This design was run with a modified .lib file in place of the original IHP SG13G2 PDK's. Gate delays, capacitances and power were changed (see the excerpt below), so these are not the results of the original IHP SG13G2. The PDK's .lef, .gds and wire RC files are unchanged.

File: config.mk
export PLATFORM = ihp-sg13g2
export DESIGN_NAME = hbram_cmd_arbiter_flat
export DESIGN_NICKNAME = d
export VERILOG_FILES = /design/src/rtl/hbram_arb_pkg.sv /design/src/rtl/hbram_cmd_arbiter_if.sv /design/src/rtl/hbram_rr_arbiter.sv /design/src/rtl/hbram_cmd_arbiter.sv /design/src/flat_wrapper.sv
export SDC_FILE = /design/constraint.sdc
export NUM_CORES = 1
export LEC_CHECK = 0
export BUFFER_PORTS_ARGS = -buffer_cell sg13g2_buf_2
export CAP_MARGIN = 15
export CORE_MARGIN = 25
export CORE_UTILIZATION = 50
export CTS_BUF_LIST = sg13g2_buf_2
export DETAILED_ROUTE_END_ITERATION = 8
export GPL_TIMING_DRIVEN = 0
export HOLD_SLACK_MARGIN = 0.05
export LIB_FILES = /design/modified/sg13g2_stdcell_typ_1p20V_25C.lib
export PLACE_DENSITY_LB_ADDON = 0.2
export SLEW_MARGIN = 20
export SYNTH_ARGS = -nofsm -noshare
export SYNTH_HDL_FRONTEND = slang
export SYNTH_SLANG_ARGS = --single-unit
File: constraint.sdc
create_clock -name ram_clock -period 1.7 [get_ports ram_clock]
set_input_delay 0.51 -clock ram_clock [delete_from_list [all_inputs] [get_ports ram_clock]]
set_output_delay 0.51 -clock ram_clock [all_outputs]
set_load 0.05 [all_outputs]
File: src/rtl/hbram_arb_pkg.sv
// HyperRAM command arbiter: shared types and constants.
// Optional urgent-bypass build: HBRAM_ARB_URGENT_EN.
package hbram_arb_pkg;

  typedef enum logic [2:0] {
    S_IDLE,
    S_ISSUE,
    S_WAIT_BUSY,
    S_WAIT_IDLE,
    S_DONE
  } arb_state_e;

  localparam int unsigned HW_PER_BEAT = 2;

  function automatic bit is_pow2(input int unsigned v);
    return (v >= 2) && ((v & (v - 1)) == 0);
  endfunction

endpackage

File: src/rtl/hbram_cmd_arbiter_if.sv
// Command channels plus HyperRAM native control port.
// ch_urgent exists only with HBRAM_ARB_URGENT_EN.
interface hbram_cmd_arbiter_if #(
  parameter int CH_NUM     = 4,
  parameter int ADDR_WIDTH = 32,
  parameter int LEN_WIDTH  = 11
);
  logic [CH_NUM-1:0]            ch_req;
  logic [CH_NUM-1:0]            ch_rw;
  logic [CH_NUM*ADDR_WIDTH-1:0] ch_addr;
  logic [CH_NUM*LEN_WIDTH-1:0]  ch_len;
  logic [CH_NUM-1:0]            ch_ack;
  logic [CH_NUM-1:0]            ch_grant;
  logic [CH_NUM-1:0]            ch_done;
`ifdef HBRAM_ARB_URGENT_EN
  logic [CH_NUM-1:0]            ch_urgent;
`endif
  logic                         hbc_cal_pass;
  logic                         ctrl_idle;
  logic                         ram_en;
  logic                         rw_ctrl;
  logic [ADDR_WIDTH-1:0]        ram_addr;
  logic [LEN_WIDTH-1:0]         ram_burst_len;
  logic                         arb_busy;

  modport slave (
`ifdef HBRAM_ARB_URGENT_EN
    input  ch_urgent,
`endif
    input  ch_req, ch_rw, ch_addr, ch_len,
    input  hbc_cal_pass, ctrl_idle,
    output ch_ack, ch_grant, ch_done,
    output ram_en, rw_ctrl, ram_addr,
    output ram_burst_len, arb_busy
  );

  modport master (
`ifdef HBRAM_ARB_URGENT_EN
    output ch_urgent,
`endif
    output ch_req, ch_rw, ch_addr, ch_len,
    output hbc_cal_pass, ctrl_idle,
    input  ch_ack, ch_grant, ch_done,
    input  ram_en, rw_ctrl, ram_addr,
    input  ram_burst_len, arb_busy
  );
endinterface

File: src/rtl/hbram_rr_arbiter.sv
// One-hot round-robin pick: first requester after ptr wins.
module hbram_rr_arbiter #(
  parameter int N  = 4,
  parameter int PW = $clog2(N)
) (
  input  logic [N-1:0]  req,
  input  logic [PW-1:0] ptr,
  output logic [N-1:0]  gnt
);
  logic [PW-1:0] idx;

  // Walk from farthest to nearest so the nearest requester lands last.
  always_comb begin
    gnt = '0;
    idx = '0;
    for (int k = N; k >= 1; k--) begin
      idx = PW'((int'(ptr) + k) % N);
      if (req[idx]) gnt = N'(1) << idx;
    end
  end
endmodule

File: src/rtl/hbram_cmd_arbiter.sv
// Round-robin command front-end splitting bursts at MAX_BURST/BOUNDARY.
// Optional urgent-bypass build: HBRAM_ARB_URGENT_EN.
module hbram_cmd_arbiter
  import hbram_arb_pkg::*;
#(
  parameter int CH_NUM     = 4,
  parameter int ADDR_WIDTH = 32,
  parameter int LEN_WIDTH  = 11,
  parameter int MAX_BURST  = 128,
  parameter int BOUNDARY   = 1024
) (
  input logic                ram_clock,
  input logic                ram_reset_n,
  hbram_cmd_arbiter_if.slave bus
);
  localparam int PW = $clog2(CH_NUM);
  localparam int BW = $clog2(BOUNDARY) + 1;

  if (!is_pow2(BOUNDARY)) begin : g_bad_boundary
    $error("BOUNDARY must be a power of two >= 2");
  end

  arb_state_e            state_q, state_d;
  logic [PW-1:0]         ptr_q, ptr_d;
  logic [PW-1:0]         gidx_q, gidx_d;
  logic [CH_NUM-1:0]     grant_q, grant_d;
  logic [CH_NUM-1:0]     ack_q, ack_d;
  logic                  rw_q, rw_d;
  logic [ADDR_WIDTH-1:0] addr_q, addr_d;
  logic [LEN_WIDTH-1:0]  rem_q, rem_d;
  logic                  ram_en_q, ram_en_d;
  logic                  ram_rw_q, ram_rw_d;
  logic [ADDR_WIDTH-1:0] ram_addr_q, ram_addr_d;
  logic [LEN_WIDTH-1:0]  ram_len_q, ram_len_d;

  logic [CH_NUM-1:0]     rr_oh;
  logic [CH_NUM-1:0]     pick_oh;
  logic [PW-1:0]         pick_idx;
  logic [ADDR_WIDTH-1:0] cmd_addr;
  logic [LEN_WIDTH-1:0]  cmd_len;
  logic [BW-1:0]         off;
  logic [BW-1:0]         bnd_beats;
  logic [31:0]           sub32;
  logic [LEN_WIDTH-1:0]  sub;

  hbram_rr_arbiter #(.N(CH_NUM), .PW(PW)) u_rr (
    .req (bus.ch_req),
    .ptr (ptr_q),
    .gnt (rr_oh)
  );

  always_comb begin
    pick_oh = rr_oh;
`ifdef HBRAM_ARB_URGENT_EN
    for (int i = CH_NUM - 1; i >= 0; i--) begin
      if (bus.ch_req[i] && bus.ch_urgent[i])
        pick_oh = CH_NUM'(1) << i;
    end
`endif
    pick_idx = '0;
    for (int i = 0; i < CH_NUM; i++) begin
      if (pick_oh[i]) pick_idx = PW'(i);
    end
    cmd_addr = bus.ch_addr[pick_idx*ADDR_WIDTH +: ADDR_WIDTH];
    cmd_len  = bus.ch_len[pick_idx*LEN_WIDTH +: LEN_WIDTH];
  end

  // Sub-burst size comes only from registered state.
  always_comb begin
    off       = {1'b0, addr_q[BW-2:0]};
    bnd_beats = (BW'(BOUNDARY) - off) / BW'(HW_PER_BEAT);
    sub32     = 32'(rem_q);
    if (32'(MAX_BURST) < sub32) sub32 = 32'(MAX_BURST);
    if (32'(bnd_beats) < sub32) sub32 = 32'(bnd_beats);
    sub       = LEN_WIDTH'(sub32);
  end

  always_comb begin
    state_d    = state_q;
    ptr_d      = ptr_q;
    gidx_d     = gidx_q;
    grant_d    = grant_q;
    ack_d      = '0;
    rw_d       = rw_q;
    addr_d     = addr_q;
    rem_d      = rem_q;
    ram_en_d   = 1'b0;
    ram_rw_d   = ram_rw_q;
    ram_addr_d = ram_addr_q;
    ram_len_d  = ram_len_q;
    unique case (state_q)
      S_IDLE: begin
        if (bus.hbc_cal_pass && bus.ctrl_idle &&
            (|bus.ch_req)) begin
          ack_d   = pick_oh;
          grant_d = pick_oh;
          gidx_d  = pick_idx;
          rw_d    = bus.ch_rw[pick_idx];
          addr_d  = {cmd_addr[ADDR_WIDTH-1:1], 1'b0};
          rem_d   = cmd_len;
          state_d = (cmd_len != '0) ? S_ISSUE : S_DONE;
        end
      end
      S_ISSUE: begin
        ram_en_d   = 1'b1;
        ram_rw_d   = rw_q;
        ram_addr_d = addr_q;
        ram_len_d  = sub;
        rem_d      = rem_q - sub;
        addr_d     = addr_q + ADDR_WIDTH'(sub32 * HW_PER_BEAT);
        state_d    = S_WAIT_BUSY;
      end
      S_WAIT_BUSY: begin
        if (!bus.ctrl_idle) state_d = S_WAIT_IDLE;
      end
      S_WAIT_IDLE: begin
        if (bus.ctrl_idle)
          state_d = (rem_q != '0) ? S_ISSUE : S_DONE;
      end
      S_DONE: begin
        grant_d = '0;
        ptr_d   = gidx_q;
        state_d = S_IDLE;
      end
      default: state_d = S_IDLE;
    endcase
  end

  always_ff @(posedge ram_clock or negedge ram_reset_n) begin
    if (!ram_reset_n) begin
      state_q    <= S_IDLE;
      ptr_q      <= PW'(CH_NUM - 1);
      gidx_q     <= '0;
      grant_q    <= '0;
      ack_q      <= '0;
      rw_q       <= 1'b0;
      addr_q     <= '0;
      rem_q      <= '0;
      ram_en_q   <= 1'b0;
      ram_rw_q   <= 1'b0;
      ram_addr_q <= '0;
      ram_len_q  <= '0;
    end else begin
      state_q    <= state_d;
      ptr_q      <= ptr_d;
      gidx_q     <= gidx_d;
      grant_q    <= grant_d;
      ack_q      <= ack_d;
      rw_q       <= rw_d;
      addr_q     <= addr_d;
      rem_q      <= rem_d;
      ram_en_q   <= ram_en_d;
      ram_rw_q   <= ram_rw_d;
      ram_addr_q <= ram_addr_d;
      ram_len_q  <= ram_len_d;
    end
  end

  assign bus.ch_ack        = ack_q;
  assign bus.ch_grant      = grant_q;
  assign bus.ch_done       = (state_q == S_DONE) ? grant_q : '0;
  assign bus.ram_en        = ram_en_q;
  assign bus.rw_ctrl       = ram_rw_q;
  assign bus.ram_addr      = ram_addr_q;
  assign bus.ram_burst_len = ram_len_q;
  assign bus.arb_busy      = (state_q != S_IDLE);
endmodule
File: src/flat_wrapper.sv
// flat-port wrapper written by rule: the top's interface ports become plain ports
module hbram_cmd_arbiter_flat import hbram_arb_pkg::*;
#(
  parameter int CH_NUM     = 4,
  parameter int ADDR_WIDTH = 32,
  parameter int LEN_WIDTH  = 11,
  parameter int MAX_BURST  = 128,
  parameter int BOUNDARY   = 1024
)
  (ram_clock, ram_reset_n, bus_ch_req, bus_ch_rw, bus_ch_addr, bus_ch_len, bus_hbc_cal_pass, bus_ctrl_idle, bus_ch_ack, bus_ch_grant, bus_ch_done, bus_ram_en, bus_rw_ctrl, bus_ram_addr, bus_ram_burst_len, bus_arb_busy);
  hbram_cmd_arbiter_if #(.CH_NUM(CH_NUM), .ADDR_WIDTH(ADDR_WIDTH), .LEN_WIDTH(LEN_WIDTH)) bus_i ();
  input logic ram_clock;
  input logic ram_reset_n;
  input wire logic [$bits(bus_i.ch_req)-1:0] bus_ch_req;
  input wire logic [$bits(bus_i.ch_rw)-1:0] bus_ch_rw;
  input wire logic [$bits(bus_i.ch_addr)-1:0] bus_ch_addr;
  input wire logic [$bits(bus_i.ch_len)-1:0] bus_ch_len;
  input wire logic [$bits(bus_i.hbc_cal_pass)-1:0] bus_hbc_cal_pass;
  input wire logic [$bits(bus_i.ctrl_idle)-1:0] bus_ctrl_idle;
  output wire logic [$bits(bus_i.ch_ack)-1:0] bus_ch_ack;
  output wire logic [$bits(bus_i.ch_grant)-1:0] bus_ch_grant;
  output wire logic [$bits(bus_i.ch_done)-1:0] bus_ch_done;
  output wire logic [$bits(bus_i.ram_en)-1:0] bus_ram_en;
  output wire logic [$bits(bus_i.rw_ctrl)-1:0] bus_rw_ctrl;
  output wire logic [$bits(bus_i.ram_addr)-1:0] bus_ram_addr;
  output wire logic [$bits(bus_i.ram_burst_len)-1:0] bus_ram_burst_len;
  output wire logic [$bits(bus_i.arb_busy)-1:0] bus_arb_busy;
  assign bus_i.ch_req = bus_ch_req;
  assign bus_i.ch_rw = bus_ch_rw;
  assign bus_i.ch_addr = bus_ch_addr;
  assign bus_i.ch_len = bus_ch_len;
  assign bus_i.hbc_cal_pass = bus_hbc_cal_pass;
  assign bus_i.ctrl_idle = bus_ctrl_idle;
  assign bus_ch_ack = bus_i.ch_ack;
  assign bus_ch_grant = bus_i.ch_grant;
  assign bus_ch_done = bus_i.ch_done;
  assign bus_ram_en = bus_i.ram_en;
  assign bus_rw_ctrl = bus_i.rw_ctrl;
  assign bus_ram_addr = bus_i.ram_addr;
  assign bus_ram_burst_len = bus_i.ram_burst_len;
  assign bus_arb_busy = bus_i.arb_busy;
  hbram_cmd_arbiter #(.CH_NUM(CH_NUM), .ADDR_WIDTH(ADDR_WIDTH), .LEN_WIDTH(LEN_WIDTH), .MAX_BURST(MAX_BURST), .BOUNDARY(BOUNDARY)) u_core (.ram_clock(ram_clock), .ram_reset_n(ram_reset_n), .bus(bus_i));
endmodule
File: ihp-sg13g2_excerpts/config.mk
# Excerpt of ihp-sg13g2/config.mk
# A value set with ?= is a default, which the design's own settings replace.
export DONT_USE_CELLS += \
sg13g2_lgcp_1 \
sg13g2_sighold \
sg13g2_slgcp_1 \
sg13g2_dfrbp_2
export IO_PLACER_V ?= Metal2
export IO_PLACER_H ?= Metal3
export CORE_MARGIN ?= 17.5
export PLACE_DENSITY ?= 0.65
export MIN_ROUTING_LAYER    ?= Metal2
export MAX_ROUTING_LAYER    ?= Metal5
File: ihp-sg13g2_excerpts/tech.lef
# Excerpt of ihp-sg13g2/lef/sg13g2_tech.lef
LAYER Metal2
  TYPE ROUTING ;
  DIRECTION VERTICAL ;
  PITCH 0.48 ;
  WIDTH 0.20 ;
END Metal2
LAYER Metal3
  TYPE ROUTING ;
  DIRECTION HORIZONTAL ;
  PITCH 0.42 ;
  WIDTH 0.20 ;
END Metal3
LAYER Metal4
  TYPE ROUTING ;
  DIRECTION VERTICAL ;
  PITCH 0.48 ;
  WIDTH 0.20 ;
END Metal4
LAYER Metal5
  TYPE ROUTING ;
  DIRECTION HORIZONTAL ;
  PITCH 0.42 ;
  WIDTH 0.20 ;
END Metal5
# Excerpt of ihp-sg13g2/lef/sg13g2_stdcell.lef
SITE CoreSite
  CLASS CORE ;
  SIZE 0.48 BY 3.78 ;
END CoreSite
File: ihp-sg13g2_excerpts/setRC.tcl
# Excerpt of ihp-sg13g2/setRC.tcl
# kohm/um and pF/um, for estimates until the routed wires are extracted.
set_layer_rc -layer Metal2 -resistance 2.53519E-03 -capacitance 1.69121E-04
set_layer_rc -layer Metal3 -resistance 1.54329E-03 -capacitance 1.82832E-04
set_layer_rc -layer Metal4 -resistance 6.31424E-04 -capacitance 1.66454E-04
set_layer_rc -layer Metal5 -resistance 6.84051E-04 -capacitance 8.57431E-05
set_wire_rc -signal -resistance 2.07259E-03 -capacitance 1.73072E-04
set_wire_rc -clock -resistance 2.48603E-03 -capacitance 1.44812E-04
File: ihp-sg13g2_excerpts/modified/cells.lib
/* modified .lib (not the original values) */
/* An excerpt, not the whole library; the values are the modified ones that the flow read. Cells:
   for some kinds of gate, the type with the most instances after synthesis of run 1. It also covers
   part of the worst setup path after layout of run 1. Some of that path's arcs have their delay
   table, with only the index points near the path's slews and loads. Where several tables fit an
   arc's edges, the slowest sets its delay; tables that set no delay on this path are left out.
   Further tables are examples, with their first few index points only. Everything else is left out.
   */
/* /design/modified/sg13g2_stdcell_typ_1p20V_25C.lib (modified) */
library (sg13g2_stdcell_typ_1p20V_25C) {
  delay_model : table_lookup;
  capacitive_load_unit (1,pf);
  leakage_power_unit : "1pW";
  time_unit : "1ns";
  voltage_unit : "1V";
  nom_voltage : 1.2;
  power_lut_template (POWER_7x7ds1) {
    variable_1 : input_transition_time;
    variable_2 : total_output_net_capacitance;
  }
  lu_table_template (TIMING_DELAY_7x7ds1) {
    variable_1 : input_net_transition;
    variable_2 : total_output_net_capacitance;
  }
  power_lut_template (passive_POWER_7x1ds1) {
    variable_1 : input_transition_time;
  }
  cell (sg13g2_a21oi_1) {
    area : 9.072;
    cell_leakage_power : 85.8578;
    pin (Y) {
      direction : "output";
      function : "!((A1*A2)+B1)";
      max_capacitance : 0.3;
      timing () {
        related_pin : "B1";
        timing_sense : negative_unate;
        timing_type : combinational;
        when : "(A1 * !A2)";
        cell_fall (TIMING_DELAY_7x7ds1) {
          index_1 ("0.0966, 0.174, 0.3294");
          index_2 ("0.001, 0.0234");
          values ( \
            "0.028191, 0.0771347", \
            "0.0356111, 0.0992122", \
            "0.0451607, 0.132324" \
          );
        }
      }
    }
    pin (A1) {
      direction : "input";
      capacitance : 0.00313448;
      rise_capacitance : 0.00310536;
      fall_capacitance : 0.0031636;
    }
    pin (A2) {
      direction : "input";
      capacitance : 0.00317147;
      rise_capacitance : 0.00321965;
      fall_capacitance : 0.00312329;
    }
    pin (B1) {
      direction : "input";
      capacitance : 0.00299342;
      rise_capacitance : 0.00306675;
      fall_capacitance : 0.0029201;
    }
  }
  cell (sg13g2_and2_1) {
    area : 9.072;
    cell_leakage_power : 71.5572;
    pin (X) {
      direction : "output";
      function : "(A*B)";
      max_capacitance : 0.3;
      timing () {
        related_pin : "A";
        timing_sense : positive_unate;
        timing_type : combinational;
        cell_rise (TIMING_DELAY_7x7ds1) {
          index_1 ("0.0186, 0.0966");
          index_2 ("0.001, 0.0234, 0.039");
          values ( \
            "0.0470712, 0.0959082, 0.126937", \
            "0.0699259, 0.119454, 0.150429" \
          );
        }
      }
    }
    pin (A) {
      direction : "input";
      capacitance : 0.00213575;
      rise_capacitance : 0.00213727;
      fall_capacitance : 0.00213422;
    }
    pin (B) {
      direction : "input";
      capacitance : 0.00213034;
      rise_capacitance : 0.00217518;
      fall_capacitance : 0.0020855;
    }
  }
  cell (sg13g2_buf_1) {
    area : 7.2576;
    cell_leakage_power : 63.9839;
    pin (X) {
      direction : "output";
      function : "A";
      max_capacitance : 0.3;
    }
    pin (A) {
      direction : "input";
      capacitance : 0.00235393;
      rise_capacitance : 0.00238444;
      fall_capacitance : 0.00232341;
    }
  }
  cell (sg13g2_buf_4) {
    area : 14.5152;
    pin (X) {
      direction : "output";
      function : "A";
      max_capacitance : 1.2;
      timing () {
        related_pin : "A";
        timing_sense : positive_unate;
        timing_type : combinational;
        cell_fall (TIMING_DELAY_7x7ds1) {
          index_1 ("0.0186, 0.0966, 0.174");
          index_2 ("0.001, 0.0936");
          values ( \
            "0.0418379, 0.0848528", \
            "0.0668962, 0.110587", \
            "0.0834317, 0.12852" \
          );
        }
      }
    }
    pin (A) {
      direction : "input";
      capacitance : 0.00385024;
      rise_capacitance : 0.00401357;
      fall_capacitance : 0.00368691;
    }
  }
  cell (sg13g2_dfrbpq_1) {
    area : 48.9888;
    cell_leakage_power : 285.889;
    pin (Q) {
      direction : "output";
      function : "IQ";
      max_capacitance : 0.3;
      timing () {
        related_pin : "CLK";
        timing_sense : non_unate;
        timing_type : rising_edge;
        cell_fall (TIMING_DELAY_7x7ds1) {
          index_1 ("0.0186, 0.0966");
          index_2 ("0.001, 0.0234, 0.039");
          values ( \
            "0.0910282, 0.12338, 0.143801", \
            "0.113217, 0.145643, 0.166146" \
          );
        }
      }
    }
    pin (CLK) {
      direction : "input";
      capacitance : 0.0026035;
      rise_capacitance : 0.00279119;
      fall_capacitance : 0.00238453;
      internal_power () {
        rise_power (passive_POWER_7x1ds1) {
          index_1 ("0.0186, 0.0966, 0.174");
          values ( \
            "0.0134771, 0.0130058, 0.013038" \
          );
        }
      }
    }
    pin (D) {
      direction : "input";
      capacitance : 0.00133444;
      rise_capacitance : 0.00132496;
      fall_capacitance : 0.00134394;
    }
    pin (RESET_B) {
      direction : "input";
      capacitance : 0.00478146;
      rise_capacitance : 0.00479079;
      fall_capacitance : 0.00477368;
    }
    ff (IQ,IQN) {
      clear : "RESET_B'";
      clocked_on : "CLK";
      next_state : "D";
    }
  }
  cell (sg13g2_inv_1) {
    area : 5.4432;
    cell_leakage_power : 40.322;
    pin (Y) {
      direction : "output";
      function : "!(A)";
      max_capacitance : 0.3;
      timing () {
        related_pin : "A";
        timing_sense : negative_unate;
        timing_type : combinational;
        cell_rise (TIMING_DELAY_7x7ds1) {
          index_1 ("0.0186, 0.0966");
          index_2 ("0.001, 0.0234");
          values ( \
            "0.0111049, 0.0458443", \
            "0.02151, 0.0687847" \
          );
        }
      }
    }
    pin (A) {
      direction : "input";
      capacitance : 0.00286745;
      rise_capacitance : 0.0029192;
      fall_capacitance : 0.00281571;
    }
  }
  cell (sg13g2_mux2_1) {
    area : 18.144;
    cell_leakage_power : 184.754;
    pin (X) {
      direction : "output";
      function : "(!S*A0)+(S*A1)";
      max_capacitance : 0.3;
      timing () {
        related_pin : "A0";
        timing_sense : positive_unate;
        timing_type : combinational;
        cell_rise (TIMING_DELAY_7x7ds1) {
          index_1 ("0.0186, 0.0966, 0.174");
          index_2 ("0.001, 0.0234, 0.039");
          values ( \
            "0.0388812, 0.0736365, 0.0954825", \
            "0.056359, 0.091278, 0.113171", \
            "0.0682525, 0.103611, 0.125575" \
          );
        }
      }
      internal_power () {
        related_pin : "S";
        rise_power (POWER_7x7ds1) {
          index_1 ("0.0186, 0.0966, 0.174");
          index_2 ("0.001, 0.0234, 0.039");
          values ( \
            "0.010166, 0.0105923, 0.0106231", \
            "0.0100637, 0.0104683, 0.0105337", \
            "0.0100287, 0.0103541, 0.0104231" \
          );
        }
      }
    }
    pin (A0) {
      direction : "input";
      capacitance : 0.00244688;
      rise_capacitance : 0.00248425;
      fall_capacitance : 0.00240951;
    }
    pin (A1) {
      direction : "input";
      capacitance : 0.00253846;
      rise_capacitance : 0.00257567;
      fall_capacitance : 0.00250124;
    }
    pin (S) {
      direction : "input";
      capacitance : 0.00444427;
      rise_capacitance : 0.004485;
      fall_capacitance : 0.00440355;
    }
  }
  cell (sg13g2_nand2_1) {
    area : 7.2576;
    cell_leakage_power : 39.8103;
    pin (Y) {
      direction : "output";
      function : "!(A*B)";
      max_capacitance : 0.3;
    }
    pin (A) {
      direction : "input";
      capacitance : 0.0031168;
      rise_capacitance : 0.00316185;
      fall_capacitance : 0.00307176;
    }
    pin (B) {
      direction : "input";
      capacitance : 0.00321637;
      rise_capacitance : 0.00334371;
      fall_capacitance : 0.00308902;
    }
  }
  cell (sg13g2_nand2b_2) {
    area : 14.5152;
    pin (Y) {
      direction : "output";
      function : "!(!A_N*B)";
      max_capacitance : 0.6;
      timing () {
        related_pin : "A_N";
        timing_sense : positive_unate;
        timing_type : combinational;
        cell_rise (TIMING_DELAY_7x7ds1) {
          index_1 ("0.0186, 0.0966, 0.174, 0.3294");
          index_2 ("0.001, 0.0468, 0.078");
          values ( \
            "0.0658634, 0.132143, 0.174376", \
            "0.104095, 0.170984, 0.213238", \
            "0.129924, 0.197911, 0.240003", \
            "0.167411, 0.238028, 0.279966" \
          );
        }
      }
    }
    pin (A_N) {
      direction : "input";
      capacitance : 0.00237565;
      rise_capacitance : 0.00241066;
      fall_capacitance : 0.00234066;
    }
    pin (B) {
      direction : "input";
      capacitance : 0.00606491;
      rise_capacitance : 0.00616505;
      fall_capacitance : 0.00596478;
    }
  }
  cell (sg13g2_nor2_1) {
    area : 7.2576;
    cell_leakage_power : 43.1202;
    pin (Y) {
      direction : "output";
      function : "!(A+B)";
      max_capacitance : 0.3;
    }
    pin (A) {
      direction : "input";
      capacitance : 0.00337515;
      rise_capacitance : 0.00334352;
      fall_capacitance : 0.00340679;
    }
    pin (B) {
      direction : "input";
      capacitance : 0.00324016;
      rise_capacitance : 0.00332197;
      fall_capacitance : 0.00315833;
    }
  }
  cell (sg13g2_nor3_2) {
    area : 16.3296;
    pin (Y) {
      direction : "output";
      function : "!(A+B+C)";
      max_capacitance : 0.6;
      timing () {
        related_pin : "C";
        timing_sense : negative_unate;
        timing_type : combinational;
        cell_fall (TIMING_DELAY_7x7ds1) {
          index_1 ("0.0186, 0.0966, 0.174");
          index_2 ("0.001, 0.0468, 0.078");
          values ( \
            "0.0129303, 0.0442729, 0.0646711", \
            "0.0256004, 0.071662, 0.0937398", \
            "0.0320905, 0.0921562, 0.118068" \
          );
        }
      }
    }
    pin (A) {
      direction : "input";
      capacitance : 0.00639326;
      rise_capacitance : 0.00632024;
      fall_capacitance : 0.00646627;
    }
    pin (B) {
      direction : "input";
      capacitance : 0.0063845;
      rise_capacitance : 0.00638267;
      fall_capacitance : 0.00638632;
    }
    pin (C) {
      direction : "input";
      capacitance : 0.00618475;
      rise_capacitance : 0.0063749;
      fall_capacitance : 0.0059946;
    }
  }
  cell (sg13g2_o21ai_1) {
    area : 9.072;
    cell_leakage_power : 96.2464;
    pin (Y) {
      direction : "output";
      function : "!((A1+A2)*B1)";
      max_capacitance : 0.3;
      timing () {
        related_pin : "A2";
        timing_sense : negative_unate;
        timing_type : combinational;
        cell_rise (TIMING_DELAY_7x7ds1) {
          index_1 ("0.0186, 0.0966");
          index_2 ("0.001, 0.0234");
          values ( \
            "0.043278, 0.160109", \
            "0.0650441, 0.186474" \
          );
        }
      }
      internal_power () {
        related_pin : "B1";
        rise_power (POWER_7x7ds1) {
          index_1 ("0.0186, 0.0966, 0.174");
          index_2 ("0.001, 0.0234, 0.039");
          values ( \
            "0.00177792, 0.00231708, 0.00230907", \
            "0.00161691, 0.00206929, 0.0021102", \
            "0.00177258, 0.00191743, 0.00206058" \
          );
        }
      }
    }
    pin (A1) {
      direction : "input";
      capacitance : 0.00296696;
      rise_capacitance : 0.00304848;
      fall_capacitance : 0.00288545;
    }
    pin (A2) {
      direction : "input";
      capacitance : 0.00293973;
      rise_capacitance : 0.00310424;
      fall_capacitance : 0.00277522;
    }
    pin (B1) {
      direction : "input";
      capacitance : 0.00282447;
      rise_capacitance : 0.00290367;
      fall_capacitance : 0.00274528;
    }
  }
  cell (sg13g2_or2_1) {
    area : 9.072;
    cell_leakage_power : 62.0433;
    pin (X) {
      direction : "output";
      function : "(A+B)";
      max_capacitance : 0.3;
    }
    pin (A) {
      direction : "input";
      capacitance : 0.00288844;
      rise_capacitance : 0.00287738;
      fall_capacitance : 0.00289948;
    }
    pin (B) {
      direction : "input";
      capacitance : 0.00268763;
      rise_capacitance : 0.00274828;
      fall_capacitance : 0.00262697;
    }
  }
  cell (sg13g2_or4_1) {
    area : 14.5152;
    pin (X) {
      direction : "output";
      function : "(A+B+C+D)";
      max_capacitance : 0.3;
      timing () {
        related_pin : "B";
        timing_sense : positive_unate;
        timing_type : combinational;
        cell_fall (TIMING_DELAY_7x7ds1) {
          index_1 ("0.0186, 0.0966");
          index_2 ("0.001, 0.0234, 0.039");
          values ( \
            "0.161379, 0.23875, 0.275451", \
            "0.184987, 0.262497, 0.29936" \
          );
        }
      }
    }
    pin (A) {
      direction : "input";
      capacitance : 0.00302778;
      rise_capacitance : 0.00304319;
      fall_capacitance : 0.00301238;
    }
    pin (B) {
      direction : "input";
      capacitance : 0.00292167;
      rise_capacitance : 0.00296273;
      fall_capacitance : 0.00288061;
    }
    pin (C) {
      direction : "input";
      capacitance : 0.00288334;
      rise_capacitance : 0.00294298;
      fall_capacitance : 0.0028237;
    }
    pin (D) {
      direction : "input";
      capacitance : 0.00278728;
      rise_capacitance : 0.00290929;
      fall_capacitance : 0.00266527;
    }
  }
  cell (sg13g2_tielo) {
    area : 7.2576;
    cell_leakage_power : 22.5607;
    pin (L_LO) {
      direction : "output";
      function : "0";
    }
  }
  cell (sg13g2_xnor2_1) {
    area : 14.5152;
    cell_leakage_power : 140.232;
    pin (Y) {
      direction : "output";
      function : "!(A^B)";
      max_capacitance : 0.3;
      timing () {
        related_pin : "A";
        timing_sense : non_unate;
        timing_type : combinational;
        cell_rise (TIMING_DELAY_7x7ds1) {
          index_1 ("0.0186, 0.0966, 0.174");
          index_2 ("0.001, 0.0234, 0.039");
          values ( \
            "0.0271981, 0.0932075, 0.138174", \
            "0.0409689, 0.109291, 0.15444", \
            "0.0495236, 0.123184, 0.168721" \
          );
        }
      }
    }
    pin (A) {
      direction : "input";
      capacitance : 0.00494718;
      rise_capacitance : 0.00497638;
      fall_capacitance : 0.00491797;
    }
    pin (B) {
      direction : "input";
      capacitance : 0.00447771;
      rise_capacitance : 0.00449646;
      fall_capacitance : 0.00445897;
    }
  }
}
Results with the modified .lib:
The excerpt's cells in the synthesized netlist of run 1
{"lib_cell": "o21ai_1", "count": 128, "total_area_um2": 1161.2}
{"lib_cell": "nor2_1", "count": 106, "total_area_um2": 769.3}
{"lib_cell": "dfrbpq_1", "count": 99, "total_area_um2": 4849.9}
{"lib_cell": "nand2_1", "count": 86, "total_area_um2": 624.2}
{"lib_cell": "buf_1", "count": 78, "total_area_um2": 566.1}
{"lib_cell": "mux2_1", "count": 72, "total_area_um2": 1306.4}
{"lib_cell": "a21oi_1", "count": 65, "total_area_um2": 589.7}
{"lib_cell": "and2_1", "count": 43, "total_area_um2": 390.1}
{"lib_cell": "inv_1", "count": 30, "total_area_um2": 163.3}
{"lib_cell": "xnor2_1", "count": 14, "total_area_um2": 203.2}
{"lib_cell": "or2_1", "count": 9, "total_area_um2": 81.6}
{"lib_cell": "buf_4", "count": 5, "total_area_um2": 72.6}
{"lib_cell": "or4_1", "count": 5, "total_area_um2": 72.6}
{"lib_cell": "nor3_2", "count": 1, "total_area_um2": 16.3}
{"lib_cell": "tielo", "count": 1, "total_area_um2": 7.3}
{"lib_cell": "other types (18)", "count": 225, "total_area_um2": 2487.0}
{"lib_cell": "total", "count": 967, "total_area_um2": 13360.7}

Worst setup path after layout of run 1, arc by arc
With extracted wires. A load is pins plus wire; the timer also models wire resistance, so a delay can differ from the table's value at that load.
{"block": "layout_path_start", "kind": "register -> register", "launch_clock_arrival_ns": 0.2397}
{"lib_cell": "dfrbpq_1", "pins": "CLK -> Q", "edge_in_out": "rise -> fall", "input_wire_delay_ns": 0.0000, "in_slew_ns": 0.0544, "fanout": 1, "load_cap_pF": 0.0046, "cell_delay_ns": 0.1064}
{"lib_cell": "buf_4", "pins": "A -> X", "edge_in_out": "fall -> fall", "input_wire_delay_ns": 0.0000, "in_slew_ns": 0.0141, "fanout": 7, "load_cap_pF": 0.0336, "cell_delay_ns": 0.0554}
{"lib_cell": "or4_1", "pins": "B -> X", "edge_in_out": "fall -> fall", "input_wire_delay_ns": 0.0001, "in_slew_ns": 0.0261, "fanout": 1, "load_cap_pF": 0.0101, "cell_delay_ns": 0.1949}
{"lib_cell": "buf_8", "pins": "A -> X", "edge_in_out": "fall -> fall", "input_wire_delay_ns": 0.0001, "in_slew_ns": 0.0561, "fanout": 4, "load_cap_pF": 0.0253, "cell_delay_ns": 0.0599}
{"lib_cell": "buf_2", "pins": "A -> X", "edge_in_out": "fall -> fall", "input_wire_delay_ns": 0.0002, "in_slew_ns": 0.0173, "fanout": 3, "load_cap_pF": 0.0191, "cell_delay_ns": 0.0567}
{"lib_cell": "buf_8", "pins": "A -> X", "edge_in_out": "fall -> fall", "input_wire_delay_ns": 0.0002, "in_slew_ns": 0.0275, "fanout": 8, "load_cap_pF": 0.0521, "cell_delay_ns": 0.0569}
{"lib_cell": "o21ai_1", "pins": "A2 -> Y", "edge_in_out": "fall -> rise", "input_wire_delay_ns": 0.0006, "in_slew_ns": 0.0228, "fanout": 2, "load_cap_pF": 0.0080, "cell_delay_ns": 0.0812}
{"lib_cell": "a221oi_1", "pins": "B2 -> Y", "edge_in_out": "rise -> fall", "input_wire_delay_ns": 0.0001, "in_slew_ns": 0.0827, "fanout": 2, "load_cap_pF": 0.0091, "cell_delay_ns": 0.0710}
{"lib_cell": "o21ai_1", "pins": "A2 -> Y", "edge_in_out": "fall -> rise", "input_wire_delay_ns": 0.0001, "in_slew_ns": 0.0635, "fanout": 1, "load_cap_pF": 0.0049, "cell_delay_ns": 0.0768}
{"lib_cell": "buf_4", "pins": "A -> X", "edge_in_out": "rise -> rise", "input_wire_delay_ns": 0.0000, "in_slew_ns": 0.0654, "fanout": 3, "load_cap_pF": 0.0264, "cell_delay_ns": 0.0781}
{"lib_cell": "buf_8", "pins": "A -> X", "edge_in_out": "rise -> rise", "input_wire_delay_ns": 0.0004, "in_slew_ns": 0.0290, "fanout": 8, "load_cap_pF": 0.0522, "cell_delay_ns": 0.0539}
{"lib_cell": "nand3_1", "pins": "A -> Y", "edge_in_out": "rise -> fall", "input_wire_delay_ns": 0.0008, "in_slew_ns": 0.0256, "fanout": 2, "load_cap_pF": 0.0087, "cell_delay_ns": 0.0904}
{"lib_cell": "a221oi_1", "pins": "B2 -> Y", "edge_in_out": "fall -> rise", "input_wire_delay_ns": 0.0001, "in_slew_ns": 0.0924, "fanout": 2, "load_cap_pF": 0.0125, "cell_delay_ns": 0.1520}
{"lib_cell": "nand2b_2", "pins": "A_N -> Y", "edge_in_out": "rise -> rise", "input_wire_delay_ns": 0.0002, "in_slew_ns": 0.1384, "fanout": 2, "load_cap_pF": 0.0119, "cell_delay_ns": 0.1341}
{"lib_cell": "nor3_2", "pins": "C -> Y", "edge_in_out": "rise -> fall", "input_wire_delay_ns": 0.0001, "in_slew_ns": 0.0433, "fanout": 2, "load_cap_pF": 0.0172, "cell_delay_ns": 0.0296}
{"lib_cell": "buf_2", "pins": "A -> X", "edge_in_out": "fall -> fall", "input_wire_delay_ns": 0.0002, "in_slew_ns": 0.0290, "fanout": 3, "load_cap_pF": 0.0178, "cell_delay_ns": 0.0592}
{"lib_cell": "buf_8", "pins": "A -> X", "edge_in_out": "fall -> fall", "input_wire_delay_ns": 0.0001, "in_slew_ns": 0.0264, "fanout": 8, "load_cap_pF": 0.0425, "cell_delay_ns": 0.0544}
{"lib_cell": "a221oi_1", "pins": "B2 -> Y", "edge_in_out": "fall -> rise", "input_wire_delay_ns": 0.0004, "in_slew_ns": 0.0204, "fanout": 1, "load_cap_pF": 0.0076, "cell_delay_ns": 0.1070}
{"lib_cell": "a21oi_1", "pins": "B1 -> Y", "edge_in_out": "rise -> fall", "input_wire_delay_ns": 0.0001, "in_slew_ns": 0.1023, "fanout": 1, "load_cap_pF": 0.0056, "cell_delay_ns": 0.0390}
{"block": "layout_capture", "arrival_time_ns": 1.8004, "t_required_ns": 1.8677, "slack_ns": 0.0673}

Results with the modified .lib:
==> results summary, run 1 <==
The count of different cell masters after synthesis came out at 33. The detailed-route via count is 8466. The length of routed Metal4 wiring is 2390 um. The flip-flop and latch count after synthesis came out at 99.

The detailed-router iteration count before antenna repair is 5. The final routed DRC violation total came out at 0. The routed length on Metal2 is 19500 um. Data on the critical path is required at its endpoint by 1870 ps. The number of H-tree levels came out at 4.

Counting stages on the worst path, the most repeated cell is sg13g2_buf_8. The signal on the critical path passes through buf_4 > or4_1 > buf_8 > buf_2 > buf_8 > o21ai_1 > a221oi_1 > o21ai_1 > buf_4 > buf_8 > nand3_1 > a221oi_1 > nand2b_2 > nor3_2 > buf_2 > buf_8 > a221oi_1 > a21oi_1. Including well taps, the total number of placed cells is 1283. TritonCTS built the clock tree.

The max-cap check violation count came out at 0. The mean instance size in the synthesized netlist is 13.8 um^2. The critical path's largest stage delay is 190 ps. The wire length of the first global-routing pass came out at 62900 um. Summed over all layers, the global routing overflow is 0. The number of antenna diodes in the final layout is 0. Once layout is complete, the cells apart from fillers number 1342. The post-DP HPWL is 36000 um.

The combined area of all synthesized cells came out at 13400 um^2. For hold timing, the worst endpoint is u_core.ptr_q[1]$_DFFE_PN1P_. The number of global-route vias before repair is 8561. Dividing the detail-routed wire length by the instance count gives 32.6 um. The hold path depth is 1. Measured in cells, the most critical reg-to-reg path has a length of 18. In the layout the commonest cells are sg13g2_buf_2 (286), sg13g2_buf_1 (168), sg13g2_o21ai_1 (128), sg13g2_nor2_1 (106), sg13g2_dfrbpq_1 (99).

The register-to-register setup slack came out at 70 ps. The commonest non-fill, non-tap cell in the layout is sg13g2_buf_2. The power per cell area is 788 nW/um^2. The total core area came out at 25800 um^2. The analysis attributes to cell leakage a power of 303 nW.

On the final layout, the worst clock skew is 15.5 ps. The y dimension of the die is 213 um. The routed via count divided by cell count came out at 6.31. The share of synthesized area occupied by flip-flops and latches is 36.3%. The biggest area contributor in the post-synthesis netlist is sg13g2_dfrbpq_1.

The checks that failed: max-fanout violations. The arrival time at the worst endpoint came out at 1800 ps. The share of the synthesized area in the top cell type is 36.3%.

The wire length on Metal3 is 21800 um. The worst-margin pin slew came out at 246 ps. The final worst-path cycle share came out at 96.0%. Ranked by total cell area, the synthesized netlist is headed by sg13g2_dfrbpq_1 (36%), sg13g2_mux2_1 (9.8%), sg13g2_o21ai_1 (8.7%). The worst IR drop on VDD is 0.0148 V. For the finished layout, the period the worst path requires is 1630 ps. The worst setup path is launched from a flip-flop. The critical-path maximum fanout is 8.

The clock transition at the registers of the reported paths is 60 ps. For this run, the total global-route usage over all layers was measured as 12.5%. The insertion delay of the later-clocked pin in the worst-skew pair came out at 250 ps. The min-delay analysis places its worst path in the category flip-flop to flip-flop.

The upper clock frequency limit came out at 612 MHz. The initial standard-cell utilization of the core is 51.7%. The tree is rooted in a sg13g2_buf_2. The max-fanout violation count came out at 1.

The final net count came out at 1515. The number of hold buffers added after CTS was 0. The XOR/XNOR share of the synthesized area is 1.74%.

In this run the remaining antenna-violating nets after routing total 0. The worst setup path is captured at a flip-flop. The number of buffers on the longest clock path is 2.

The worst register-to-register path begins at u_core.rem_q[8]$_DFFE_PN0P_. The worst register-to-register path ends at u_core.addr_q[11]$_DFFE_PN0P_. The floorplan step defined a die boundary enclosing 45600 um^2. By area, the combinational part of the netlist is dominated by simple AND/OR/NAND/NOR gates. The highest-delay cell along the critical path is sg13g2_or4_1. The first routing iteration left 629 violations. The number of core rows came out at 42. The number of top-level design ports is 242.

The launch instance of the worst min-delay path is u_core.gidx_q[1]$_DFFE_PN0P_. The setup-violating endpoint count in the final report came out at 0. The flow ran to the end, but the final reports show violations. Wires add up to 43700 um. The fraction of synthesized area in multiplexers came out at 9.78%. The share of final-layout standard cells stronger than drive strength 1 came out at 23.3%. The initial antenna violation count is 0. The die span in x is 213 um. The worst pin sits at a relative slew slack of 90.2%.

The max-slew violation count came to 0. The number of CTS-inserted buffers came out at 17. The number of fillers in the final layout came out at 1427. Entering global routing, the biggest net connects 17 pins. The final weighted congestion in routability-driven placement is 0.621.

The CTS sink count is 99. The worst setup path is of the flip-flop to flip-flop kind. The synthesis-to-finish area growth came out at 25.2%. The fraction of the mapped netlist area in compound gates came out at 19.9%. The area fraction in and, or, nand and nor cells after synthesis came out at 25.4%.

For this run, the number of Yosys warnings is 1. The number of failing hold endpoints at the final stage is 0. The number of tap cells inserted came out at 0. Input and output buffers added on the ports amount to 232. The cell count after synthesis came out at 967. The overall power after layout came out at 0.0132 W.
metrics by stage:
stage          TNS, ps  instance area [um^2]  hold slack (ps)  util (%)  setup slack (ps)
2_1_floorplan        0                 13400              144         -              97.8
3_3_place_gp     -1840                 15500              153      60.0              -215
3_5_place_dp     -5660                 16100              151      62.2              -298
4_1_cts              0                 16500              155      63.9              6.28
5_1_grt          -22.3                 16700              162      64.7             -14.1
6_report             0                 16700              152      64.7              67.3
sequential cells by signal, indices dropped and copies added, names as in the netlist:
name and flops:
u_core.addr_q 31, u_core.bus.ch_ack 4, u_core.bus.ch_grant 4, u_core.bus.ram_addr 31
u_core.bus.ram_burst_len 8, u_core.bus.ram_en 1, u_core.bus.rw_ctrl 1, u_core.gidx_q 2
u_core.ptr_q 2, u_core.rem_q 11, u_core.rw_q 1, u_core.state_q 3
synth_stat cells, drive strengths merged:
| library cell | n |
|---|---|
| buf | 95 |
| or4 | 5 |
| nand2b | 28 |
| xnor2 | 14 |
| and4 | 1 |
| or3 | 5 |
| nor3 | 22 |
| inv | 30 |
| nor4 | 11 |
| a21o | 22 |
| xor2 | 2 |
| and3 | 7 |
| nand3b | 5 |
| o21ai | 128 |
| nand3 | 41 |
| dfrbpq | 99 |
| tielo | 1 |
| nor2 | 106 |
| a221oi | 32 |
| nand4 | 15 |
| or2 | 9 |
| nor2b | 8 |
| a22oi | 14 |
| a21oi | 66 |
| mux2 | 72 |
| nand2 | 86 |
| and2 | 43 |
logic make-up (layout without fill, tap and decap cells):
group                  count (synthesis)  in the layout
buffers and inverters                125            497
AO/OA/AOI/OAI                        262            262
XOR/XNOR                              16             16
AND/OR/NAND/NOR                      392            392
other                                  1              4
flip-flops                            99             99
multiplexers                          72             72
how the worst max path moves through the flow:
stage	start	endpoint	slack [ps]	cells after the start
finish	u_core.rem_q[8]$_DFFE_PN0P_	u_core.addr_q[11]$_DFFE_PN0P_	70	18
global route	u_core.rem_q[8]$_DFFE_PN0P_	u_core.addr_q[30]$_DFFE_PN0P_	-10	18
CTS	u_core.rem_q[7]$_DFFE_PN0P_	u_core.addr_q[17]$_DFFE_PN0P_	6	19
detailed placement	bus_ch_req[3]	u_core.state_q[2]$_DFFE_PN0P_	-300	13
global placement	bus_ch_req[3]	u_core.addr_q[1]$_DFFE_PN0P_	-220	11
floorplan	bus_ch_req[3]	u_core.state_q[2]$_DFFE_PN0P_	100	12
per-layer routing:
metal / share of wire [%] / track usage (%) / vias up
Metal5: 0.025 / 0 / -
Metal4: 5.5 / 0.512 / 4
Metal3: 50 / 22.5 / 349
Metal2: 45 / 27.5 / 3913
Metal1: - / - / 4200
what timing repair did:
action	CTS	global route
endpoints found under the setup margin	31	34
setup buffers	15	18
pin swaps	10	20
endpoints found under the hold margin	0	0
resized for setup	9	26
critical path: cells and delay by family, from the launching register on:
| family | cells | cell delay (ps) |
|---|---|---|
| compound gates | 6 | 530 |
| buf+inv | 8 | 480 |
| simple gates | 4 | 440 |
| flops | 1 | 110 |
report_power, final:
part           total [W]  switching, W  internal [W]
Clock           0.000925      0.000532      0.000393
Combinational    0.00631       0.00388       0.00243
Sequential       0.00595      0.000434       0.00551
Total             0.0132       0.00484       0.00834
area by class of cell:
cell class	count	area, um^2	area share, %
multi-input combinational	742	7630	45.6
inverter	30	171	1.02
sequential	99	4850	29.0
tie	4	29.0	0.174
buffer	92	744	4.45
clock buffer	30	272	1.63
timing repair buffer	345	3030	18.1
Note: power is estimated with default switching activity, not from simulation.
==> run 2: changes to the inputs <==
--- a/config.mk
+++ b/config.mk
@@ -12,10 +12,11 @@
 export CTS_BUF_LIST = sg13g2_buf_2
 export DETAILED_ROUTE_END_ITERATION = 8
 export GPL_TIMING_DRIVEN = 0
-export HOLD_SLACK_MARGIN = 0.05
+export HOLD_SLACK_MARGIN = 0.08
 export LIB_FILES = /design/modified/sg13g2_stdcell_typ_1p20V_25C.lib
 export PLACE_DENSITY_LB_ADDON = 0.2
 export SLEW_MARGIN = 20
 export SYNTH_ARGS = -nofsm -noshare
 export SYNTH_HDL_FRONTEND = slang
+export SYNTH_HIERARCHICAL = 1
 export SYNTH_SLANG_ARGS = --single-unit
Results with the modified .lib:
==> run 2 against run 1 <==
Compared with the run above:
- the flow finishes with violations (max-fanout violations, negative setup slack)
- non-clock buffer count is 31 higher
- utilization is 0.40 points higher
- flip-flop and latch count stayed put
- final area is 4.8% higher
- largest cell class unchanged
- largest power group unchanged
- highest routed layer unchanged
==> results summary, run 2 <==
The CTS tree is done. Measured along the x axis, the die boundary spans 216 um. The global-route total usage across every layer is 12.5%. The combined area of all synthesized cells is 13800 um^2. The final net count is 1614.

The die is 216 um tall. The synthesis-to-finish area growth is 26.6%. After synthesis, the cell types taking the most area are sg13g2_dfrbpq_1 (35%), sg13g2_a21oi_1 (9.4%), sg13g2_nand2_1 (7.4%). The run finished, with violations left. The arrival time at the worst endpoint is 1920 ps. For this design, the sink count on the clock tree is 99. The initial antenna violation count came out at 0. Summing over every cut layer, the via total after detailed routing is 9319. The clock transition at the registers of the reported paths is 60 ps. The max-cap check violation count came out at 0. In the layout the commonest cells are sg13g2_buf_2 (291), sg13g2_buf_1 (187), sg13g2_a21oi_1 (141), sg13g2_nand2_1 (139), sg13g2_o21ai_1 (100). The residual antenna-violating net count after detailed routing is 0. The cell area reported after detailed placement came out at 16600 um^2.

The gate count after technology mapping came out at 1044. The final instance area came out at 17500 um^2. The number of I/O port buffers came out at 233. The most frequently used flop master after synthesis is sg13g2_dfrbpq_1.

The worst IR drop on VDD is 0.0146 V. The classification of the worst-slack hold path is flip-flop to flip-flop. The number of top-level design ports came out at 242.

Clock latency on the worst-skew pair, taken at its later pin, is 250 ps. The leakage power figure is 316 nW. The initialized floorplan defines 43 standard-cell rows.

The largest net degree at the start of global routing came out at 17. Wires add up to 46000 um. The initial utilization of the core area, before any placement, comes to 51.5%. The number of H-tree levels came out at 4. The checks that failed: max-fanout violations, negative setup slack. The worst-margin pin slew came out at 258 ps. The detailed-router iteration count before antenna repair is 5.

The share of the synthesized area in the top cell type came out at 35.0%. The number of buffers on the longest clock path is 2. The flip-flop and latch count after synthesis came out at 99. The critical-path maximum fanout came out at 8.

The endpoint type of the worst setup path is a flip-flop. Leaving out fill and tap cells, the most frequent cell in the layout is sg13g2_buf_2. The share of final-layout standard cells stronger than drive strength 1 came out at 23.2%. The wire length of the first global-routing pass is 66600 um. The count of different cell masters after synthesis came out at 35.

STA classifies the critical path startpoint as a flip-flop. The number of tap cells inserted came out at 0. The region available for standard cell placement spans 26900 um^2. The most common cell in the synthesized netlist is sg13g2_a21oi_1.

Once detailed placement completed, the half-perimeter wirelength came to 37700 um. The commonest cells after synthesis are sg13g2_a21oi_1 (144), sg13g2_nand2_1 (141), sg13g2_o21ai_1 (100), sg13g2_dfrbpq_1 (99), sg13g2_buf_1 (87). The detailed router's first-iteration violation count is 689. The average detailed-routed wire length per instance came out at 31.9 um. The mean instance size in the synthesized netlist came out at 13.3 um^2. The worst slack after detailed placement came out at -338 ps. The remaining global-route overflow is 0.

The upper clock frequency limit came out at 566 MHz. In the routed design, unresolved DRC markers number 0. The number of CTS-inserted buffers came out at 17. The routed via count divided by cell count is 6.47. The share of synthesized area occupied by flip-flops and latches came out at 35.0%. The repair_antennas step left the layout with diodes totalling 0. The max-slew violation count came to 0. After layout, the worst setup slack is -66.1 ps.

The master cell of the clock root buffer is sg13g2_buf_2. Setup repair after global routing could not meet its margin everywhere. The die area came out at 46800 um^2. The number of global-route vias before repair is 9191. The setup path with the least slack is of type flip-flop to flip-flop.

The final worst-path cycle share came out at 104%. The number of warnings reported in the yosys synthesis log is 5. The clock skew after layout came out at 24.4 ps.

The end-of-flow core utilization came out at 65.1%. The max-fanout violation count is 1. The number of failing hold endpoints at the final stage is 0.

The headroom to the max-slew limit came out at 89.7%. The routed design could run at a clock period as short as 1770 ps. The cell taking the most area after synthesis is sg13g2_dfrbpq_1. The congestion estimate from routability-driven global placement came to 0.617. The power per cell area is 871 nW/um^2. The required time reported for the critical path endpoint came out at 1850 ps. Setup violations remaining at the end of the flow were counted as 19.
==> run 2: routing by layer <==
metal | vias up | GRT usage (%) | part of all wire [%] | wire length [um]
Metal1 | 4475 | - | - | -
Metal2 | 4375 | 27.8 | 43 | 19600
Metal3 | 459 | 22.2 | 50 | 22900
Metal4 | 10 | 0.498 | 7.4 | 3420
Metal5 | - | 0.0659 | 0.22 | 101
==> run 2: worst paths after layout <==
check,end,cells past startpoint,slack (ps),from
max in group asynchronous,u_core/addr_q[30]$_DFFE_PN0P_,5,670,ram_reset_n
max reg2reg,u_core/addr_q[28]$_DFFE_PN0P_,19,-70,u_core/rem_q[7]$_DFFE_PN0P_
min in group asynchronous,u_core/bus.ram_en$_DFF_PN0_,2,520,ram_reset_n
max,u_core/addr_q[28]$_DFFE_PN0P_,19,-70,u_core/rem_q[7]$_DFFE_PN0P_
min reg2reg,u_core/ptr_q[1]$_DFFE_PN1P_,1,160,u_core/gidx_q[1]$_DFFE_PN0P_
min,u_core/ptr_q[1]$_DFFE_PN1P_,1,160,u_core/gidx_q[1]$_DFFE_PN0P_
==> run 2: cells by family (layout without fill, tap and decap cells) <==
kind of cell | count (synthesis) | after routing | synth area share (%)
and+or+nand+nor | 422 | 422 | 26.3
AOI/OAI and AO/OA | 303 | 303 | 21.7
buffers and inverters | 144 | 538 | 7.66
DFF | 99 | 99 | 35.0
muxes | 55 | 55 | 7.21
xor gates and xnor gates | 20 | 20 | 2.10
other | 1 | 4 | 0.0524
==> run 2: where the power goes <==
group | internal [W] | total (W) | switching, W
Combinational | 0.00358 | 0.00848 | 0.00490
Sequential | 0.00549 | 0.00587 | 0.000377
Clock | 0.000394 | 0.000920 | 0.000527
==> run 2: area by class of cell <==
| type | instances | area [um^2] |
|---|---|---|
| tie | 4 | 29.0 |
| clock buffer | 30 | 272 |
| multi-input combinational | 800 | 8010 |
| inverter | 40 | 220 |
| buffer | 102 | 878 |
| timing repair buffer | 366 | 3270 |
| sequential | 99 | 4850 |
| fill | 1467 | 9380 |
==> run 2: timing repair <==
action                     CTS  global route
setup endpoints to repair   25            36
resized for setup           25            34
hold buffers                 0             0
setup buffers               25            21
pin swaps                   16            26
==> run 2: per-stage QoR <==
step	std cells	hold WS [ps]	power [W]	TNS, ps
after floorplan	1047	143	0.0108	0
after global placement	1280	152	0.0126	-2650
after detailed placement	1367	156	0.0130	-7860
after CTS	1421	162	0.0144	0
after global routing	1441	166	0.0160	-2860
final	1441	163	0.0153	-407
==> run 2: worst max-delay path: stages (launching register included) <==
cell	delay, ps
sg13g2_dfrbpq_1	110
sg13g2_buf_4	60
sg13g2_or4_1	210
sg13g2_buf_2	70
sg13g2_o21ai_1	70
sg13g2_a22oi_1	40
sg13g2_a221oi_1	120
sg13g2_or2_1	120
sg13g2_buf_8	60
sg13g2_nand2_2	50
sg13g2_buf_8	60
sg13g2_mux2_1	60
sg13g2_a221oi_1	100
sg13g2_buf_2	80
sg13g2_nand4_1	80
sg13g2_buf_2	70
sg13g2_nand2_2	40
sg13g2_buf_8	60
sg13g2_nand4_1	110
sg13g2_a221oi_1	100
==> run 3: changes to the inputs <==
--- a/config.mk
+++ b/config.mk
@@ -9,12 +9,12 @@
 export CAP_MARGIN = 15
 export CORE_MARGIN = 25
 export CORE_UTILIZATION = 50
-export CTS_BUF_LIST = sg13g2_buf_2
 export DETAILED_ROUTE_END_ITERATION = 8
 export GPL_TIMING_DRIVEN = 0
 export HOLD_SLACK_MARGIN = 0.08
 export LIB_FILES = /design/modified/sg13g2_stdcell_typ_1p20V_25C.lib
 export PLACE_DENSITY_LB_ADDON = 0.2
+export SKIP_LAST_GASP = 1
 export SLEW_MARGIN = 20
 export SYNTH_ARGS = -nofsm -noshare
 export SYNTH_HDL_FRONTEND = slang
Results with the modified .lib:
==> run 3 against run 2 <==
Compared with the run above:
- the run still ends with max-fanout violations, negative setup slack unresolved
- register-to-register slack barely moved
- clock skew fell by 8.6 ps
- clock power rose to 2.7 times the previous value
- combinational power fell by 0.7%
- global-route usage rose by 0.071 points
- critical path type unchanged
- setup slack got worse by 11 ps
- highest routed layer unchanged
- first-iteration DRC count rose by 20%
==> results summary, run 3 (same netlist as run 2, synthesis figures left out) <==
The worst pin sits at a relative slew slack of 90.0%. Across the routed clock network, the largest skew measured is 15.8 ps. In the layout the commonest cells are sg13g2_buf_2 (279), sg13g2_buf_1 (187), sg13g2_a21oi_1 (142), sg13g2_nand2_1 (139), sg13g2_o21ai_1 (100).

The final routed DRC violation total came out at 0. The worst-margin pin slew is 251 ps. The die is 216 um tall.

The final reports fail on max-fanout violations, negative setup slack. The routed via count divided by cell count is 6.51. The die covers 46800 um^2.

The library cell used most frequently in the layout, excluding fill and tap cells, is sg13g2_buf_2. The tree is rooted in a sg13g2_buf_8. The number of failing hold endpoints at the final stage came out at 0. The CTS tree is done. The number of H-tree levels is 4.

The final worst-path cycle share is 105%. The required time reported for the critical path endpoint is 1820 ps. Dividing the detail-routed wire length by the instance count gives 32.1 um. The cell area reported after detailed placement came out at 16600 um^2.

The setup total negative slack came out at -221 ps. The total core area is 26900 um^2. The power per cell area came out at 924 nW/um^2. Setup repair after global routing could not meet its margin everywhere. The initial antenna violation count is 0. Buffers inserted to repair hold after CTS numbered 0. The leakage power figure is 314 nW. The number of buffers on the longest clock path came out at 2. The max-cap check violation count came out at 0. For this configuration, the core starts out at a cell density of 51.5%. The number of I/O port buffers came out at 233. The setup-violating endpoint count in the final report is 12. The upper clock frequency limit is 563 MHz. The final period demand of the worst path came out at 1780 ps.

The final net count came out at 1621. The flow ran to the end, but the final reports show violations. The area taken by flip-flops and latches came out at 4850 um^2. Global routing consumed, over all layers together, 12.6% of the routing resources.

Summing internal, switching and leakage power gives 0.0168 W. The largest net degree at the start of global routing is 17. The die span in x came out at 216 um. The number of CTS-inserted buffers is 17. The critical-path maximum fanout came out at 7. The number of antenna repair diodes is 0. The remaining global-route overflow came out at 0. The max-slew violation count is 0. STA puts the critical path data arrival time at 1900 ps. The synthesis-to-finish area growth came out at 31.7%.

The path class of the tightest hold or removal check is flip-flop to flip-flop. STA classifies the critical path endpoint as a flip-flop. The cell count after placement came out at 1367.

The multi-input logic area is 8000 um^2. The critical path is of the flip-flop to flip-flop type. The number of top-level design ports is 242.

Wires add up to 46500 um. The worst IR drop on VDD came out at 0.0188 V. The detailed router finished its first iteration with 825 violations. The insertion delay of the later-clocked pin in the worst-skew pair is 200 ps.

After routing the design area is 18200 um^2. Of the cells placed in the final design, the portion with a size suffix greater than 1 is 23.5%. The routed layout has 9424 vias. The max-fanout violation count came out at 1.

The number of tap cells inserted came out at 0. The least setup slack across all paths after layout is -77.4 ps. The residual antenna-violating net count after detailed routing is 0. The final weighted congestion in routability-driven placement came out at 0.617. The worst setup path is launched from a flip-flop. The number of global-route vias before repair is 9199.

Once layout is complete, the cells apart from fillers number 1448. Counting the fill cells in the layout gives 1390. The wire length of the first global-routing pass came out at 66700 um.

The detailed-router iteration count before antenna repair came out at 5. Row generation in the floorplan step produced 43 rows. The clock transition at the registers of the reported paths is 20 ps. The post-DP HPWL is 37700 um. The CTS sink count came out at 99.
==> run 3: cell type report <==
cell class / count / area share, %
flip-flops and latches: 99 / 26.6
repair buffers: 373 / 18.6
clock buffers: 30 / 4.76
plain buffers: 102 / 4.86
tie cells: 4 / 0.159
inverters: 40 / 1.19
multi-input cells: 800 / 43.9
==> run 3: what timing repair did <==
item                                    4_1_cts  5_1_grt
resized for setup                            24       43
endpoints found under the setup margin       27       35
pin swaps                                    16       34
setup buffers                                20       34
==> run 3: metal layers <==
metal,vias up,GRT usage (%),wire length [um]
Metal1,4499,-,-
Metal2,4419,27.9,19800
Metal3,496,22.3,23200
Metal4,10,0.729,3440
Metal5,-,0,49
==> run 3: path summary, 6_finish.rpt <==
check | slack, ps | startpoint | cells past startpoint | end
setup / recovery | -80 | u_core/rem_q[8]$_DFFE_PN0P_ | 21 | u_core/addr_q[28]$_DFFE_PN0P_
hold / removal | 150 | u_core/gidx_q[1]$_DFFE_PN0P_ | 1 | u_core/ptr_q[1]$_DFFE_PN1P_
setup reg to reg | -80 | u_core/rem_q[8]$_DFFE_PN0P_ | 21 | u_core/addr_q[28]$_DFFE_PN0P_
hold reg to reg | 150 | u_core/gidx_q[1]$_DFFE_PN0P_ | 1 | u_core/ptr_q[1]$_DFFE_PN1P_
max in group asynchronous | 640 | ram_reset_n | 5 | u_core/addr_q[16]$_DFFE_PN0P_
min in group asynchronous | 580 | ram_reset_n | 2 | u_core/bus.ram_burst_len[4]$_DFFE_PN0P_
==> run 3: worst max-delay path, stage by stage (launching register included) <==
cell and delay (ps):
sg13g2_dfrbpq_2 110, sg13g2_buf_8 40, sg13g2_or4_1 180, sg13g2_buf_2 70, sg13g2_buf_1 50, sg13g2_o21ai_1 70, sg13g2_a22oi_1 40, sg13g2_a221oi_1 130
sg13g2_or2_1 110, sg13g2_buf_8 50, sg13g2_nand2_2 50, sg13g2_buf_8 60, sg13g2_mux2_1 60, sg13g2_a221oi_1 110, sg13g2_buf_2 80, sg13g2_nand4_1 80
sg13g2_buf_2 70, sg13g2_nand2_2 50, sg13g2_buf_8 60, sg13g2_buf_1 40, sg13g2_nand4_1 110, sg13g2_a221oi_1 100
==> run 3: per-stage QoR <==
step / util (%) / hold WS (ps) / worst slack [ps]
2_1_floorplan: - / 143 / 124
3_3_place_gp: 59.4 / 152 / -179
3_5_place_dp: 61.7 / 156 / -338
4_1_cts: 65.8 / 157 / -2.96
5_1_grt: 67.7 / 159 / -162
6_report: 67.7 / 155 / -77.4
==> run 3: power by group <==
| part | switching, W | internal, W | total (W) |
|---|---|---|---|
| clock network | 0.000733 | 0.00177 | 0.00251 |
| logic | 0.00489 | 0.00353 | 0.00842 |
| registers | 0.000395 | 0.00553 | 0.00593 |
| total | 0.00602 | 0.0108 | 0.0168 |
